Note: the PDK is modified. The flow below ran on IHP SG13G2 with a modified .lib file, in which the cells' delays, pin capacitances and power were randomly rescaled. The results are therefore not those of the original IHP SG13G2. The other PDK files (.lef, .gds, wire RC) are unchanged.

===== config.mk =====
export PLATFORM = ihp-sg13g2
export DESIGN_NAME = reg_port_master
export DESIGN_NICKNAME = d
export VERILOG_FILES = /design/src/rtl/reg_port_master.sv
export SDC_FILE = /design/constraint.sdc
export NUM_CORES = 1
export LEC_CHECK = 0
export BUFFER_PORTS_ARGS = -buffer_cell sg13g2_buf_2
export CAP_MARGIN = 20
export CORE_ASPECT_RATIO = 1.25
export CORE_MARGIN = 30
export CORE_UTILIZATION = 49
export DETAILED_ROUTE_END_ITERATION = 10
export GPL_ROUTABILITY_DRIVEN = 0
export LIB_FILES = /design/modified/sg13g2_stdcell_typ_1p20V_25C.lib
export PLACE_DENSITY = 0.81
export SETUP_SLACK_MARGIN = 0.4
export SYNTH_ARGS = -nofsm -noshare
export SYNTH_HDL_FRONTEND = slang
export SYNTH_SLANG_ARGS = --single-unit

===== constraint.sdc =====
create_clock -name clk -period 2.7 [get_ports clk]
set_input_delay 0 -clock clk [delete_from_list [all_inputs] [get_ports clk]]
set_output_delay 0 -clock clk [all_outputs]
set_load 0.005 [all_outputs]

===== src/rtl/reg_port_master.sv =====
// Requester-side sequencer for the register file's enable/finished handshake.
// One transaction at a time; write-back wins over operand reads.
module reg_port_master #(
  parameter int unsigned TIMEOUT = 15
) (
  input  logic        clk,
  input  logic        clr,
  input  logic        rd_req_valid,
  output logic        rd_req_ready,
  input  logic        use_rs,
  input  logic        use_rt,
  input  logic [4:0]  rs_addr,
  input  logic [4:0]  rt_addr,
  output logic        rd_resp_valid,
  output logic [31:0] rs_data,
  output logic [31:0] rt_data,
  input  logic        wb_valid,
  output logic        wb_ready,
  input  logic [4:0]  wb_addr,
  input  logic [31:0] wb_data,
  output logic        wb_done,
  output logic        err,
  output logic        re1,
  output logic        re2,
  output logic        we,
  output logic [4:0]  read_addr1,
  output logic [4:0]  read_addr2,
  output logic [4:0]  write_addr,
  output logic [31:0] write_data,
  input  logic [31:0] read_data1,
  input  logic [31:0] read_data2,
  input  logic        read_finished,
  input  logic        write_finished
);

  typedef enum logic [1:0] {
    IDLE  = 2'd0,
    READ  = 2'd1,
    WRITE = 2'd2,
    GAP   = 2'd3
  } state_t;

  localparam logic [7:0] TIMEOUT_C = TIMEOUT[7:0];

  state_t      state_q, state_d;
  logic [7:0]  cnt_q, cnt_d;
  logic        re1_q, re1_d, re2_q, re2_d, we_q, we_d;
  logic [4:0]  read_addr1_q, read_addr1_d, read_addr2_q, read_addr2_d;
  logic [4:0]  write_addr_q, write_addr_d;
  logic [31:0] write_data_q, write_data_d;
  logic [31:0] rs_data_q, rs_data_d, rt_data_q, rt_data_d;
  logic        rd_resp_valid_q, rd_resp_valid_d, wb_done_q, wb_done_d;
  logic        err_q, err_d;

  assign rd_req_ready  = (state_q == IDLE) && !wb_valid;
  assign wb_ready      = (state_q == IDLE);
  assign re1           = re1_q;
  assign re2           = re2_q;
  assign we            = we_q;
  assign read_addr1    = read_addr1_q;
  assign read_addr2    = read_addr2_q;
  assign write_addr    = write_addr_q;
  assign write_data    = write_data_q;
  assign rs_data       = rs_data_q;
  assign rt_data       = rt_data_q;
  assign rd_resp_valid = rd_resp_valid_q;
  assign wb_done       = wb_done_q;
  assign err           = err_q;

  // Next-state, registered enables and response generation.
  always_comb begin
    state_d         = state_q;
    cnt_d           = cnt_q;
    re1_d           = re1_q;
    re2_d           = re2_q;
    we_d            = we_q;
    read_addr1_d    = read_addr1_q;
    read_addr2_d    = read_addr2_q;
    write_addr_d    = write_addr_q;
    write_data_d    = write_data_q;
    rs_data_d       = rs_data_q;
    rt_data_d       = rt_data_q;
    rd_resp_valid_d = 1'b0;
    wb_done_d       = 1'b0;
    err_d           = err_q;

    case (state_q)
      IDLE: begin
        cnt_d = 8'd0;
        if (wb_valid) begin
          write_addr_d = wb_addr;
          write_data_d = wb_data;
          if (wb_addr == 5'd0) begin
            wb_done_d = 1'b1;
          end else begin
            we_d    = 1'b1;
            state_d = WRITE;
          end
        end else if (rd_req_valid) begin
          read_addr1_d = rs_addr;
          read_addr2_d = rt_addr;
          if (!use_rs && !use_rt) begin
            rd_resp_valid_d = 1'b1;
            rs_data_d       = 32'd0;
            rt_data_d       = 32'd0;
          end else begin
            re1_d   = use_rs;
            re2_d   = use_rt;
            state_d = READ;
          end
        end else begin
          state_d = IDLE;
        end
      end
      READ: begin
        // The latched use flags live in re1_q/re2_q for the whole READ.
        if (read_finished) begin
          rs_data_d       = re1_q ? read_data1 : 32'd0;
          rt_data_d       = re2_q ? read_data2 : 32'd0;
          rd_resp_valid_d = 1'b1;
          re1_d           = 1'b0;
          re2_d           = 1'b0;
          state_d         = GAP;
        end else if (cnt_q + 8'd1 == TIMEOUT_C) begin
          err_d           = 1'b1;
          rs_data_d       = 32'd0;
          rt_data_d       = 32'd0;
          rd_resp_valid_d = 1'b1;
          re1_d           = 1'b0;
          re2_d           = 1'b0;
          state_d         = GAP;
        end else begin
          cnt_d = cnt_q + 8'd1;
        end
      end
      WRITE: begin
        if (write_finished) begin
          wb_done_d = 1'b1;
          we_d      = 1'b0;
          state_d   = GAP;
        end else if (cnt_q + 8'd1 == TIMEOUT_C) begin
          err_d     = 1'b1;
          wb_done_d = 1'b1;
          we_d      = 1'b0;
          state_d   = GAP;
        end else begin
          cnt_d = cnt_q + 8'd1;
        end
      end
      GAP: begin
        // One idle cycle lets the register file drop its finished flags.
        re1_d   = 1'b0;
        re2_d   = 1'b0;
        we_d    = 1'b0;
        state_d = IDLE;
      end
      default: begin
        re1_d   = 1'b0;
        re2_d   = 1'b0;
        we_d    = 1'b0;
        state_d = IDLE;
      end
    endcase
  end

  // State and registered output flops with asynchronous clear.
  always_ff @(posedge clk or posedge clr) begin
    if (clr) begin
      state_q         <= IDLE;
      cnt_q           <= 8'd0;
      re1_q           <= 1'b0;
      re2_q           <= 1'b0;
      we_q            <= 1'b0;
      read_addr1_q    <= 5'd0;
      read_addr2_q    <= 5'd0;
      write_addr_q    <= 5'd0;
      write_data_q    <= 32'd0;
      rs_data_q       <= 32'd0;
      rt_data_q       <= 32'd0;
      rd_resp_valid_q <= 1'b0;
      wb_done_q       <= 1'b0;
      err_q           <= 1'b0;
    end else begin
      state_q         <= state_d;
      cnt_q           <= cnt_d;
      re1_q           <= re1_d;
      re2_q           <= re2_d;
      we_q            <= we_d;
      read_addr1_q    <= read_addr1_d;
      read_addr2_q    <= read_addr2_d;
      write_addr_q    <= write_addr_d;
      write_data_q    <= write_data_d;
      rs_data_q       <= rs_data_d;
      rt_data_q       <= rt_data_d;
      rd_resp_valid_q <= rd_resp_valid_d;
      wb_done_q       <= wb_done_d;
      err_q           <= err_d;
    end
  end

endmodule


===== ihp-sg13g2_excerpts/config.mk =====
# Some lines of ihp-sg13g2/config.mk
# The design's config.mk overrides what is set with ?=.
export DONT_USE_CELLS += \
sg13g2_lgcp_1 \
sg13g2_sighold \
sg13g2_slgcp_1 \
sg13g2_dfrbp_2
export MIN_ROUTING_LAYER    ?= Metal2
export MAX_ROUTING_LAYER    ?= Metal5

===== ihp-sg13g2_excerpts/tech.lef =====
# Some lines of ihp-sg13g2/lef/sg13g2_tech.lef
LAYER Metal2
  TYPE ROUTING ;
  DIRECTION VERTICAL ;
  PITCH 0.48 ;
  WIDTH 0.20 ;
END Metal2
LAYER Metal3
  TYPE ROUTING ;
  DIRECTION HORIZONTAL ;
  PITCH 0.42 ;
  WIDTH 0.20 ;
END Metal3
LAYER Metal4
  TYPE ROUTING ;
  DIRECTION VERTICAL ;
  PITCH 0.48 ;
  WIDTH 0.20 ;
END Metal4
LAYER Metal5
  TYPE ROUTING ;
  DIRECTION HORIZONTAL ;
  PITCH 0.42 ;
  WIDTH 0.20 ;
END Metal5
# Some lines of ihp-sg13g2/lef/sg13g2_stdcell.lef
SITE CoreSite
  CLASS CORE ;
  SIZE 0.48 BY 3.78 ;
END CoreSite

===== ihp-sg13g2_excerpts/setRC.tcl =====
# Some lines of ihp-sg13g2/setRC.tcl
# Resistance in kohm and capacitance in pF, per um of wire. Final timing uses extracted values instead.
set_layer_rc -layer Metal2 -resistance 2.53519E-03 -capacitance 1.69121E-04
set_layer_rc -layer Metal3 -resistance 1.54329E-03 -capacitance 1.82832E-04
set_layer_rc -layer Metal4 -resistance 6.31424E-04 -capacitance 1.66454E-04
set_layer_rc -layer Metal5 -resistance 6.84051E-04 -capacitance 8.57431E-05
set_wire_rc -signal -resistance 2.07259E-03 -capacitance 1.73072E-04
set_wire_rc -clock -resistance 2.48603E-03 -capacitance 1.44812E-04

===== ihp-sg13g2_excerpts/modified/cells.lib =====
/* Modified .lib (not the original IHP SG13G2 values) */
/* An excerpt, not the whole library; the values are the modified ones that the flow read. Cells:
   for some kinds of gate, the type with the most instances after synthesis (run 1). It also covers
   part of the worst setup path after synthesis (run 1). Some of that path's arcs have their delay
   table, with only the index points near the path's slews and loads. Of an arc's conditions, only
   those that set its delay on the path are kept. Further tables are examples, with their first few
   index points only. Everything else is left out. */
/* /design/modified/sg13g2_stdcell_typ_1p20V_25C.lib (modified) */
library (sg13g2_stdcell_typ_1p20V_25C) {
  delay_model : table_lookup;
  capacitive_load_unit (1,pf);
  leakage_power_unit : "1pW";
  time_unit : "1ns";
  voltage_unit : "1V";
  nom_voltage : 1.2;
  power_lut_template (POWER_7x7ds1) {
    variable_1 : input_transition_time;
    variable_2 : total_output_net_capacitance;
  }
  lu_table_template (TIMING_DELAY_7x7ds1) {
    variable_1 : input_net_transition;
    variable_2 : total_output_net_capacitance;
  }
  power_lut_template (passive_POWER_7x1ds1) {
    variable_1 : input_transition_time;
  }
  cell (sg13g2_a21oi_1) {
    area : 9.072;
    cell_leakage_power : 122.49;
    pin (Y) {
      direction : "output";
      function : "!((A1*A2)+B1)";
      max_capacitance : 0.3;
    }
    pin (A1) {
      direction : "input";
      capacitance : 0.00286322;
      rise_capacitance : 0.00283662;
      fall_capacitance : 0.00288982;
    }
    pin (A2) {
      direction : "input";
      capacitance : 0.00289702;
      rise_capacitance : 0.00294103;
      fall_capacitance : 0.002853;
    }
    pin (B1) {
      direction : "input";
      capacitance : 0.00273438;
      rise_capacitance : 0.00280136;
      fall_capacitance : 0.0026674;
    }
  }
  cell (sg13g2_a221oi_1) {
    area : 14.5152;
    pin (Y) {
      direction : "output";
      function : "!((A1*A2)+(B1*B2)+C1)";
      max_capacitance : 0.3;
      timing () {
        related_pin : "A2";
        timing_sense : negative_unate;
        timing_type : combinational;
        when : "(A1 * B1 * !B2 * !C1)";
        cell_rise (TIMING_DELAY_7x7ds1) {
          index_1 ("0.0966, 0.174");
          index_2 ("0.001, 0.0234");
          values ( \
            "0.142932, 0.335811", \
            "0.162672, 0.358293" \
          );
        }
      }
    }
    pin (A1) {
      direction : "input";
      capacitance : 0.00281822;
      rise_capacitance : 0.00279419;
      fall_capacitance : 0.00284226;
    }
    pin (A2) {
      direction : "input";
      capacitance : 0.00285235;
      rise_capacitance : 0.00289822;
      fall_capacitance : 0.00280648;
    }
    pin (B1) {
      direction : "input";
      capacitance : 0.0027783;
      rise_capacitance : 0.0027704;
      fall_capacitance : 0.00278621;
    }
    pin (B2) {
      direction : "input";
      capacitance : 0.00286956;
      rise_capacitance : 0.00293099;
      fall_capacitance : 0.00280814;
    }
    pin (C1) {
      direction : "input";
      capacitance : 0.0027131;
      rise_capacitance : 0.0027867;
      fall_capacitance : 0.00263951;
    }
  }
  cell (sg13g2_and4_1) {
    area : 14.5152;
    cell_leakage_power : 256.726;
    pin (X) {
      direction : "output";
      function : "(A*B*C*D)";
      max_capacitance : 0.3;
      timing () {
        related_pin : "A";
        timing_sense : positive_unate;
        timing_type : combinational;
        cell_rise (TIMING_DELAY_7x7ds1) {
          index_1 ("0.0186, 0.0966, 0.174");
          index_2 ("0.001, 0.0234");
          values ( \
            "0.0853373, 0.147487", \
            "0.107895, 0.17056", \
            "0.126319, 0.189671" \
          );
        }
      }
    }
    pin (A) {
      direction : "input";
      capacitance : 0.00234607;
      rise_capacitance : 0.00233284;
      fall_capacitance : 0.00235931;
    }
    pin (B) {
      direction : "input";
      capacitance : 0.00247083;
      rise_capacitance : 0.00250496;
      fall_capacitance : 0.0024367;
    }
    pin (C) {
      direction : "input";
      capacitance : 0.00246628;
      rise_capacitance : 0.00250962;
      fall_capacitance : 0.00242294;
    }
    pin (D) {
      direction : "input";
      capacitance : 0.00247416;
      rise_capacitance : 0.00252685;
      fall_capacitance : 0.00242146;
    }
  }
  cell (sg13g2_buf_1) {
    area : 7.2576;
    cell_leakage_power : 145.618;
    pin (X) {
      direction : "output";
      function : "A";
      max_capacitance : 0.3;
    }
    pin (A) {
      direction : "input";
      capacitance : 0.00210495;
      rise_capacitance : 0.00213224;
      fall_capacitance : 0.00207767;
    }
  }
  cell (sg13g2_buf_8) {
    area : 23.5872;
    pin (X) {
      direction : "output";
      function : "A";
      max_capacitance : 2.4;
      timing () {
        related_pin : "A";
        timing_sense : positive_unate;
        timing_type : combinational;
        cell_rise (TIMING_DELAY_7x7ds1) {
          index_1 ("0.0966, 0.174, 0.3294");
          index_2 ("0.001, 0.1872");
          values ( \
            "0.0674485, 0.12074", \
            "0.0851587, 0.139864", \
            "0.110768, 0.168687" \
          );
        }
      }
    }
    pin (A) {
      direction : "input";
      capacitance : 0.00796618;
      rise_capacitance : 0.00809923;
      fall_capacitance : 0.00783313;
    }
  }
  cell (sg13g2_dfrbpq_1) {
    area : 48.9888;
    cell_leakage_power : 969.98;
    pin (Q) {
      direction : "output";
      function : "IQ";
      max_capacitance : 0.3;
      timing () {
        related_pin : "CLK";
        timing_sense : non_unate;
        timing_type : rising_edge;
        cell_fall (TIMING_DELAY_7x7ds1) {
          index_1 ("0.0186, 0.0966");
          index_2 ("0.001, 0.0234");
          values ( \
            "0.186685, 0.253033", \
            "0.232192, 0.298692" \
          );
        }
      }
    }
    pin (CLK) {
      direction : "input";
      capacitance : 0.00268659;
      rise_capacitance : 0.00288027;
      fall_capacitance : 0.00246063;
      internal_power () {
        rise_power (passive_POWER_7x1ds1) {
          index_1 ("0.0186, 0.0966");
          values ( \
            "0.0124829, 0.0120464" \
          );
        }
      }
    }
    pin (D) {
      direction : "input";
      capacitance : 0.00137703;
      rise_capacitance : 0.00136724;
      fall_capacitance : 0.00138683;
    }
    pin (RESET_B) {
      direction : "input";
      capacitance : 0.00493406;
      rise_capacitance : 0.00494369;
      fall_capacitance : 0.00492603;
    }
    ff (IQ,IQN) {
      clear : "RESET_B'";
      clocked_on : "CLK";
      next_state : "D";
    }
  }
  cell (sg13g2_inv_1) {
    area : 5.4432;
    cell_leakage_power : 64.8933;
    pin (Y) {
      direction : "output";
      function : "!(A)";
      max_capacitance : 0.3;
      timing () {
        related_pin : "A";
        timing_sense : negative_unate;
        timing_type : combinational;
        cell_rise (TIMING_DELAY_7x7ds1) {
          index_1 ("0.0186, 0.0966, 0.174");
          index_2 ("0.001, 0.0234");
          values ( \
            "0.0211816, 0.0874438", \
            "0.0410284, 0.1312", \
            "0.0509431, 0.165861" \
          );
        }
      }
    }
    pin (A) {
      direction : "input";
      capacitance : 0.00364166;
      rise_capacitance : 0.00370738;
      fall_capacitance : 0.00357595;
    }
  }
  cell (sg13g2_mux2_1) {
    area : 18.144;
    cell_leakage_power : 482.824;
    pin (X) {
      direction : "output";
      function : "(!S*A0)+(S*A1)";
      max_capacitance : 0.3;
      timing () {
        related_pin : "A0";
        timing_sense : positive_unate;
        timing_type : combinational;
        cell_rise (TIMING_DELAY_7x7ds1) {
          index_1 ("0.0186, 0.0966, 0.174");
          index_2 ("0.001, 0.0234");
          values ( \
            "0.0583219, 0.110455", \
            "0.0845385, 0.136917", \
            "0.102379, 0.155416" \
          );
        }
      }
      internal_power () {
        related_pin : "S";
        rise_power (POWER_7x7ds1) {
          index_1 ("0.0186, 0.0966, 0.174");
          index_2 ("0.001, 0.0234");
          values ( \
            "0.00934907, 0.00974109", \
            "0.00925499, 0.00962713", \
            "0.00922286, 0.00952207" \
          );
        }
      }
    }
    pin (A0) {
      direction : "input";
      capacitance : 0.00294738;
      rise_capacitance : 0.00299239;
      fall_capacitance : 0.00290236;
    }
    pin (A1) {
      direction : "input";
      capacitance : 0.00305769;
      rise_capacitance : 0.00310251;
      fall_capacitance : 0.00301286;
    }
    pin (S) {
      direction : "input";
      capacitance : 0.00535333;
      rise_capacitance : 0.00540239;
      fall_capacitance : 0.00530427;
    }
  }
  cell (sg13g2_nand2_1) {
    area : 7.2576;
    cell_leakage_power : 132.43;
    pin (Y) {
      direction : "output";
      function : "!(A*B)";
      max_capacitance : 0.3;
      timing () {
        related_pin : "A";
        timing_sense : negative_unate;
        timing_type : combinational;
        cell_rise (TIMING_DELAY_7x7ds1) {
          index_1 ("0.0186, 0.0966, 0.174");
          index_2 ("0.001, 0.0234, 0.039");
          values ( \
            "0.0170385, 0.0651452, 0.097572", \
            "0.0327792, 0.0971347, 0.130718", \
            "0.0406345, 0.122481, 0.160076" \
          );
        }
      }
    }
    pin (A) {
      direction : "input";
      capacitance : 0.00349198;
      rise_capacitance : 0.00354244;
      fall_capacitance : 0.00344151;
    }
    pin (B) {
      direction : "input";
      capacitance : 0.00360353;
      rise_capacitance : 0.0037462;
      fall_capacitance : 0.00346084;
    }
  }
  cell (sg13g2_nor2_1) {
    area : 7.2576;
    cell_leakage_power : 142.628;
    pin (Y) {
      direction : "output";
      function : "!(A+B)";
      max_capacitance : 0.3;
      timing () {
        related_pin : "A";
        timing_sense : negative_unate;
        timing_type : combinational;
        cell_rise (TIMING_DELAY_7x7ds1) {
          index_1 ("0.0186, 0.0966");
          index_2 ("0.001, 0.0234, 0.039");
          values ( \
            "0.0557907, 0.22998, 0.349386", \
            "0.0872621, 0.271373, 0.391181" \
          );
        }
      }
    }
    pin (A) {
      direction : "input";
      capacitance : 0.00377044;
      rise_capacitance : 0.0037351;
      fall_capacitance : 0.00380578;
    }
    pin (B) {
      direction : "input";
      capacitance : 0.00361963;
      rise_capacitance : 0.00371103;
      fall_capacitance : 0.00352822;
    }
  }
  cell (sg13g2_o21ai_1) {
    area : 9.072;
    cell_leakage_power : 239.35;
    pin (Y) {
      direction : "output";
      function : "!((A1+A2)*B1)";
      max_capacitance : 0.3;
      timing () {
        related_pin : "A2";
        timing_sense : negative_unate;
        timing_type : combinational;
        cell_fall (TIMING_DELAY_7x7ds1) {
          index_1 ("0.0186, 0.0966, 0.174");
          index_2 ("0.001, 0.0234, 0.039");
          values ( \
            "0.033424, 0.113622, 0.168181", \
            "0.0531808, 0.14343, 0.198693", \
            "0.0639806, 0.168004, 0.225887" \
          );
        }
      }
      internal_power () {
        related_pin : "B1";
        rise_power (POWER_7x7ds1) {
          index_1 ("0.0186, 0.0966, 0.174");
          index_2 ("0.001, 0.0234");
          values ( \
            "0.0017434, 0.00227209", \
            "0.00158552, 0.00202911", \
            "0.00173816, 0.0018802" \
          );
        }
      }
    }
    pin (A1) {
      direction : "input";
      capacitance : 0.00418072;
      rise_capacitance : 0.00429558;
      fall_capacitance : 0.00406586;
    }
    pin (A2) {
      direction : "input";
      capacitance : 0.00414234;
      rise_capacitance : 0.00437415;
      fall_capacitance : 0.00391054;
    }
    pin (B1) {
      direction : "input";
      capacitance : 0.00397994;
      rise_capacitance : 0.00409153;
      fall_capacitance : 0.00386835;
    }
  }
  cell (sg13g2_or3_1) {
    area : 12.7008;
    pin (X) {
      direction : "output";
      function : "(A+B+C)";
      max_capacitance : 0.3;
      timing () {
        related_pin : "C";
        timing_sense : positive_unate;
        timing_type : combinational;
        cell_fall (TIMING_DELAY_7x7ds1) {
          index_1 ("0.0186, 0.0966, 0.174");
          index_2 ("0.001, 0.0234");
          values ( \
            "0.145306, 0.241694", \
            "0.182283, 0.279512", \
            "0.212031, 0.310945" \
          );
        }
      }
    }
    pin (A) {
      direction : "input";
      capacitance : 0.00339844;
      rise_capacitance : 0.0034123;
      fall_capacitance : 0.00338459;
    }
    pin (B) {
      direction : "input";
      capacitance : 0.0033112;
      rise_capacitance : 0.00335934;
      fall_capacitance : 0.00326305;
    }
    pin (C) {
      direction : "input";
      capacitance : 0.00314803;
      rise_capacitance : 0.0032742;
      fall_capacitance : 0.00302188;
    }
  }
  cell (sg13g2_or4_1) {
    area : 14.5152;
    cell_leakage_power : 194.851;
    pin (X) {
      direction : "output";
      function : "(A+B+C+D)";
      max_capacitance : 0.3;
    }
    pin (A) {
      direction : "input";
      capacitance : 0.00339008;
      rise_capacitance : 0.00340734;
      fall_capacitance : 0.00337283;
    }
    pin (B) {
      direction : "input";
      capacitance : 0.00327127;
      rise_capacitance : 0.00331725;
      fall_capacitance : 0.0032253;
    }
    pin (C) {
      direction : "input";
      capacitance : 0.00322835;
      rise_capacitance : 0.00329513;
      fall_capacitance : 0.00316158;
    }
    pin (D) {
      direction : "input";
      capacitance : 0.0031208;
      rise_capacitance : 0.00325741;
      fall_capacitance : 0.00298419;
    }
  }
  cell (sg13g2_xnor2_1) {
    area : 14.5152;
    cell_leakage_power : 370.057;
    pin (Y) {
      direction : "output";
      function : "!(A^B)";
      max_capacitance : 0.3;
      timing () {
        related_pin : "A";
        timing_sense : non_unate;
        timing_type : combinational;
        cell_rise (TIMING_DELAY_7x7ds1) {
          index_1 ("0.0186, 0.0966, 0.174");
          index_2 ("0.001, 0.0234");
          values ( \
            "0.0707149, 0.24234", \
            "0.106519, 0.284158", \
            "0.128761, 0.320277" \
          );
        }
      }
    }
    pin (A) {
      direction : "input";
      capacitance : 0.00556557;
      rise_capacitance : 0.00559843;
      fall_capacitance : 0.00553271;
    }
    pin (B) {
      direction : "input";
      capacitance : 0.00503743;
      rise_capacitance : 0.00505851;
      fall_capacitance : 0.00501634;
    }
  }
}

The following results are with the modified .lib, not the original.
Use of the excerpt's cells after synthesis (run 1)
- cells by type (cell ; count ; area of all instances (um^2)):
    dfrbpq_1 ; 127 ; 6221.6
    nand2_1 ; 71 ; 515.3
    inv_1 ; 71 ; 386.5
    o21ai_1 ; 69 ; 626.0
    mux2_1 ; 50 ; 907.2
    buf_1 ; 19 ; 137.9
    a21oi_1 ; 9 ; 81.6
    nor2_1 ; 9 ; 65.3
    a221oi_1 ; 4 ; 58.1
    or4_1 ; 3 ; 43.5
    and4_1 ; 2 ; 29.0
    xnor2_1 ; 2 ; 29.0
    buf_8 ; 1 ; 23.6
    or3_1 ; 1 ; 12.7
    other types (13) ; 40 ; 573.3
    total ; 478 ; 9710.6

Cell delays on the worst setup path before layout (run 1)
OpenSTA, ideal clock, no wires.
- path kind: register -> register
- clock arrival at the launching flip-flop: 0.0000 ns
- arcs (cell ; arc ; edges ; input transition (ns) ; output load (pF) ; arc delay (ns)):
    dfrbpq_1 ; CLK->Q ; rise->fall ; 0.0000 ; 0.0121 ; 0.2086
    or4_1 ; B->X ; fall->fall ; 0.0560 ; 0.0065 ; 0.2780
    or3_1 ; C->X ; fall->fall ; 0.0688 ; 0.0203 ; 0.2526
    a221oi_1 ; A2->Y ; fall->rise ; 0.1113 ; 0.0106 ; 0.2294
    buf_8 ; A->X ; rise->rise ; 0.1930 ; 0.1025 ; 0.1183
    buf_16 ; A->X ; rise->rise ; 0.0494 ; 0.0437 ; 0.0571
    o21ai_1 ; A2->Y ; rise->fall ; 0.0188 ; 0.0014 ; 0.0349
- data arrival time: 1.1789 ns
- data required time: 2.5550 ns
- slack: 1.3761 ns

The following results are with the modified .lib, not the original.
==> results.sh, run 1 <==
export IMPL_outcome="finished with violations"
export IMPL_violations="fanout limit"
export IMPL_pre_cts_slack_ps=868
export IMPL_arrival_ps=1960
export IMPL_seq_area_frac_synth=0.641
export IMPL_dpl_hpwl_mm=21.1
export IMPL_synth_largest_area_cell="dfrbpq_1"
export IMPL_vias_per_cell=5.93
export IMPL_finalHoldViolCount=0
export IMPL_r2r_slack_ps=830
export IMPL_row_count=41
export IMPL_layout_commonest_cell="buf_2"
export IMPL_nFillCells=700
export IMPL_layout_cells_non_filler=902
export IMPL_dieWidth_um=186
export IMPL_setup_viol=0
export IMPL_ys_ff_latch=127
export IMPL_synth_area_um2=9710
export IMPL_finalSetupTns_ps=0
export IMPL_cellLeakagePower_nw=663
export IMPL_cp_max_fo=8
export IMPL_max_freq_mhz=534
export IMPL_maxCapViolations=0
export IMPL_clk_latency_ps=240
export IMPL_ios=238
export IMPL_timing_final_crit_share=0.694
export IMPL_drtPass1Iterations=5
export IMPL_fin_nets=1022
export IMPL_clock_skew_ps=9.79
export IMPL_port_buffers=237
export IMPL_tapCellCount=0
export IMPL_synth_area_per_cell_um2=20.3
export IMPL_cts_made_buffers=49
export IMPL_routed_wirelength_mm=32.3
export IMPL_ys_flop_type="dfrbpq_1"
export IMPL_drc=0
export IMPL_synth_top_area_frac=0.641
export IMPL_synth_nets=597
export IMPL_cts_tree="done"
export IMPL_maxSlewViolCount=0
export IMPL_worstPathRequired_ps=2780
export IMPL_final_antenna_net_count=0
export IMPL_grt_pass1_wl_mm=45.5
export IMPL_grt_ovfl_total=0
export IMPL_final_cell_mix="buf_2, dfrbpq_1, dlygate4sd3_1"
export IMPL_synth_warnings=1
export IMPL_hp_class="primary input to register"
export IMPL_diodes=0
export IMPL_coreArea_um2=19400
export IMPL_worstSetupStartpointType="register"
export IMPL_drv_fanout=1
export IMPL_num_vias=5348
export IMPL_place_inst=740
export IMPL_finalWorstSetupSlack_ps=826
export IMPL_grt_use_total=0.104
export IMPL_areaGrowthSynthToFinish_pct=56.4
export IMPL_crit_path_end_kind="register"
export IMPL_wl_per_cell_um=35.8
export IMPL_clkSinkCount=127
export IMPL_fin_crit_ps=1870
export IMPL_grt_antenna_before_repair=0
export IMPL_die_y_um=217
export IMPL_ir_drop_mv=12.3
export IMPL_grt_pass1_vias=5359
export IMPL_synth_area_top_cells="dfrbpq_1, mux2_1, o21ai_1"
export IMPL_grt_max_degree=17
export IMPL_postSynthCellCount=478
export IMPL_drive_above_1_share=0.323
export IMPL_yosys_cell_types_count=27
export IMPL_path_class="register to register"
export IMPL_dieArea_um2=40400
export IMPL_powerDensity_nw_per_um2=557
export IMPL_start_util=0.500
export IMPL_cts_max_level=5
export IMPL_timing_slew_headroom=0.789
export IMPL_cts_buffer_depth=3
export IMPL_grt_setup_unrepaired="false"
export IMPL_worstMarginPinSlew_ps=529
export IMPL_cts_clk_slew_worst_paths_ps=20
export IMPL_drtIter0Drc=501
export IMPL_cts_root_buf="buf_8"
==> registers in the layout, indices dropped and copies added, names as in the netlist, 2 cells and up <==
register / flops
rt_data: 32
state_q: 2
write_addr: 5
rs_data: 32
cnt_q: 8
read_addr2: 5
read_addr1: 5
write_data: 32
==> worst max-delay path, stage by stage (launching register included) <==
cell	delay [ps]
dfrbpq_1	230
or4_1	290
or3_1	300
a221oi_1	500
buf_2	190
buf_1	140
o21ai_1	80
==> cell families (layout without fill, tap and decap cells) <==
group / Yosys count / in the layout / share of synthesized area
AO/OA/AOI/OAI: 87 / 87 / 0.0852
XOR/XNOR: 2 / 2 / 0.00299
buffers and inverters: 97 / 521 / 0.0807
flip-flops: 127 / 127 / 0.641
multiplexers: 50 / 50 / 0.0934
AND/OR/NAND/NOR: 115 / 115 / 0.0970
==> layer usage <==
layer	wire length [um]	part of all wire	track usage	vias to the layer above
Metal5	0	0	0	-
Metal4	2390	0.074	0.0135	0
Metal3	11300	0.35	0.126	259
Metal2	18700	0.58	0.296	2583
Metal1	-	-	-	2506
==> cells in the mapped netlist, types with 2 or more instances <==
| library cell | instances |
|---|---|
| a21oi_1 | 9 |
| xnor2_1 | 2 |
| buf_16 | 5 |
| o21ai_1 | 69 |
| nor2_1 | 9 |
| dfrbpq_1 | 127 |
| a221oi_1 | 4 |
| inv_1 | 71 |
| mux2_1 | 50 |
| nor2b_1 | 7 |
| buf_1 | 19 |
| and4_1 | 2 |
| or4_1 | 3 |
| nand3_1 | 5 |
| nor4_1 | 2 |
| nand2_1 | 71 |
| and3_1 | 2 |
| nand2b_1 | 3 |
| nor3_1 | 5 |
| a21o_1 | 4 |
| and2_1 | 2 |
| or2_1 | 2 |
==> stage by stage <==
| stage | utilization | area (um2) | hold WS, ps | power, mW |
|---|---|---|---|---|
| floorplan | - | 9710 | 34.7 | 4.84 |
| global placement | 0.610 | 11800 | 139 | 5.39 |
| detailed placement | 0.610 | 11800 | 141 | 5.45 |
| CTS | 0.782 | 15200 | 0.0369 | 8.36 |
| global route | 0.782 | 15200 | 13.5 | 8.71 |
| finish | 0.782 | 15200 | 5.81 | 8.45 |
==> where the power goes <==
| part | internal [mW] | switching [mW] |
|---|---|---|
| combinational | 0.912 | 0.732 |
| sequential | 3.75 | 0.229 |
| clock | 2.12 | 0.702 |
| total | 6.79 | 1.66 |
==> area by class of cell <==
type | instances | area [um2] | area share
Inverter | 71 | 388 | 0.0256
Clock buffer | 50 | 1510 | 0.0997
Multi-Input combinational cell | 254 | 2710 | 0.178
Sequential cell | 127 | 6220 | 0.410
Timing Repair Buffer | 400 | 4350 | 0.287
==> timing repair <==
item                                   in CTS  in global routing
setup buffers                               0                  0
resized for setup                           0                  0
hold buffers                              112                  0
endpoints found under the hold margin     112                  0
==> worst paths after layout <==
path,start,endpoint,cells past startpoint
worst max-delay path,cnt_q[4]$_DFFE_PP0P_,rt_data[30]$_DFFE_PP0P_,6
worst min-delay path,wb_valid,state_q[1]$_DFFE_PP0P_,3
worst max register to register,cnt_q[4]$_DFFE_PP0P_,rt_data[30]$_DFFE_PP0P_,6
worst min register to register,write_data[4]$_DFFE_PP0P_,write_data[4]$_DFFE_PP0P_,1
max in group asynchronous,clr,rt_data[21]$_DFFE_PP0P_,7
min in group asynchronous,clr,rs_data[19]$_DFFE_PP0P_,3
No activity file was read; power rests on OpenSTA's default activity.
==> run 2: changes to the inputs <==
Settings changed: CORE_UTILIZATION 49 to 44, PLACE_DENSITY 0.81 to 0.76.
Clock period 2.7 ns to 1.7 ns, I/O delays scaled along.
The following results are with the modified .lib, not the original.
==> run 2 against run 1 <==
Against the previous run:
- the run still ends with fanout limit unresolved
- clock skew shrank 3.0 ps
- wire length fell by 2.6%
- utilization decreased by 5.0 points
- register-to-register slack lost 490 ps
- first-iteration DRC count decreased by 48%
- via count shrank 0.32%
- sequential power grew 59%
- largest cell class unchanged
- largest power group unchanged
==> results.sh, run 2 (synthesis gave the netlist of run 1 again) <==
export IMPL_holdCritStartpoint="write_finished"
export IMPL_cellLeakagePower_nw=842
export IMPL_grt_busiest_layer="Metal2"
export IMPL_ios=238
export IMPL_finalHoldViolCount=0
export IMPL_grt_max_degree=17
export IMPL_arrival_ps=1440
export IMPL_drtIter0Drc=263
export IMPL_violations="fanout limit"
export IMPL_crit_path_end_kind="register"
export IMPL_grt_pass1_wl_mm=43.8
export IMPL_setup_viol=0
export IMPL_die_y_um=226
export IMPL_cpMostUsedCell="buf_1"
export IMPL_cp_max_fo=3
export IMPL_clkSinkCount=127
export IMPL_dpl_hpwl_mm=21.5
export IMPL_outcome="finished with violations"
export IMPL_grt_pass1_vias=5260
export IMPL_regToRegStartpoint="cnt_q[4]$_DFFE_PP0P_"
export IMPL_cts_clk_slew_worst_paths_ps=20
export IMPL_timing_slew_headroom=0.820
export IMPL_grt_use_total=0.0927
export IMPL_drive_above_1_share=0.342
export IMPL_finalSetupTns_ps=0
export IMPL_cts_tree="done"
export IMPL_grt_antenna_before_repair=0
export IMPL_num_vias=5331
export IMPL_grt_use_metal4=0.0124
export IMPL_routed_wirelength_mm=31.5
export IMPL_cts_root_buf="buf_8"
export IMPL_wl_per_cell_um=33.9
export IMPL_clk_latency_ps=240
export IMPL_worstMarginPinSlew_ps=452
export IMPL_ir_drop_mv=21.5
export IMPL_pre_cts_slack_ps=187
export IMPL_use_metal3=0.111
export IMPL_areaGrowthSynthToFinish_pct=62.3
export IMPL_max_freq_mhz=735
export IMPL_slowest_delay_ps=280
export IMPL_drtPass1Iterations=4
export IMPL_r2r_slack_ps=340
export IMPL_fin_nets=1048
export IMPL_finalWorstSetupSlack_ps=340
export IMPL_timing_final_crit_share=0.800
export IMPL_powerDensity_nw_per_um2=888
export IMPL_drt_metal2_wl_mm=18.8
export IMPL_coreArea_um2=21500
export IMPL_diodes=0
export IMPL_grt_ovfl_total=0
export IMPL_fin_crit_ps=1360
export IMPL_final_cell_mix="buf_2, dfrbpq_1, dlygate4sd3_1"
export IMPL_tapCellCount=0
export IMPL_grt_setup_unrepaired="true"
export IMPL_dieArea_um2=43600
export IMPL_layout_commonest_cell="buf_2"
export IMPL_nFillCells=812
export IMPL_reg2reg_to="cnt_q[0]$_DFFE_PP0P_"
export IMPL_worstSetupStartpointType="register"
export IMPL_drv_fanout=1
export IMPL_port_buffers=237
export IMPL_cts_buffer_depth=3
export IMPL_cts_made_buffers=49
export IMPL_start_util=0.451
export IMPL_r2r_cells=11
export IMPL_final_antenna_net_count=0
export IMPL_place_inst=744
export IMPL_vias_per_cell=5.74
export IMPL_crit_slowest_cell="or4_1"
export IMPL_finalPower_mw=14.0
export IMPL_drc=0
export IMPL_hp_class="primary input to register"
export IMPL_worstPathRequired_ps=1780
export IMPL_min_to="cnt_q[7]$_DFFE_PP0P_"
export IMPL_global_route_usage_metal2=0.265
export IMPL_wl_metal3_mm=10.8
export IMPL_holdPathStages=4
export IMPL_maxSlewViolCount=0
export IMPL_dieWidth_um=193
export IMPL_path_cells="or4_1 -> buf_1 -> buf_1 -> buf_1 -> buf_1 -> buf_1 -> buf_1 -> buf_1 -> nor3_2 -> o21ai_1 -> nor2b_1"
export IMPL_path_class="register to register"
export IMPL_maxCapViolations=0
export IMPL_dr_wl_metal4_mm=1.95
export IMPL_row_count=43
export IMPL_cts_max_level=5
export IMPL_clock_skew_ps=6.80
export IMPL_layout_cells_non_filler=929
-- run 2: cell types whose count changed in the layout (fill, tap and decap cells not counted), sizes merged --
cell,change
dlygate4sd3,+2
buf,+25
-- run 2: power breakdown --
group / internal, mW / total [mW] / switching [mW]
combinational: 1.98 / 3.21 / 1.23
clock: 3.38 / 4.47 / 1.09
sequential: 5.97 / 6.31 / 0.348
total: 11.3 / 14.0 / 2.67
-- run 2: worst max path at each step --
stage	startpoint	end	slack, ps	depth (start not counted)
2_1_floorplan	cnt_q[0]$_DFFE_PP0P_	rs_data[0]$_DFFE_PP0P_	390	6
3_5_place_dp	cnt_q[0]$_DFFE_PP0P_	rs_data[4]$_DFFE_PP0P_	190	7
4_1_cts	cnt_q[5]$_DFFE_PP0P_	rs_data[10]$_DFFE_PP0P_	390	7
3_3_place_gp	cnt_q[0]$_DFFE_PP0P_	rs_data[27]$_DFFE_PP0P_	220	7
5_1_grt	cnt_q[4]$_DFFE_PP0P_	cnt_q[0]$_DFFE_PP0P_	290	11
6_report	cnt_q[4]$_DFFE_PP0P_	cnt_q[0]$_DFFE_PP0P_	340	11
-- run 2: through the flow --
stage,utilization,hold slack [ps],instance area [um2]
3_3_place_gp,0.552,138,11900
3_5_place_dp,0.552,142,11900
6_report,0.732,18.3,15800
5_1_grt,0.732,18.9,15800
4_1_cts,0.716,4.36,15400
2_1_floorplan,-,34.7,9720
-- run 2: final cells by class --
type / count / area, um2 / share of cell area
flip-flops and latches: 127 / 6230 / 0.395
repair buffers: 426 / 4890 / 0.311
multi-input cells: 254 / 2720 / 0.173
clock buffers: 51 / 1520 / 0.0965
inverters: 71 / 392 / 0.0249
-- run 2: worst max-delay path: cells and delay by family, from the launching register on --
family	cells	cell delay, ps
and+or+nand+nor	3	540
buffers and inverters	7	360
AOI/OAI and AO/OA	1	90
DFF	1	220
-- run 2: metal layers --
layer | part of all wire | vias up
Metal1 | - | 2568
Metal2 | 0.60 | 2539
Metal3 | 0.34 | 224
Metal4 | 0.062 | 0
Metal5 | 0 | -
-- run 2: repair_timing --
action,CTS,global route
hold buffers,114,0
pin swaps,3,13
setup buffers,4,16
setup endpoints to repair,64,97
hold endpoints to repair,119,0
resized for setup,28,20
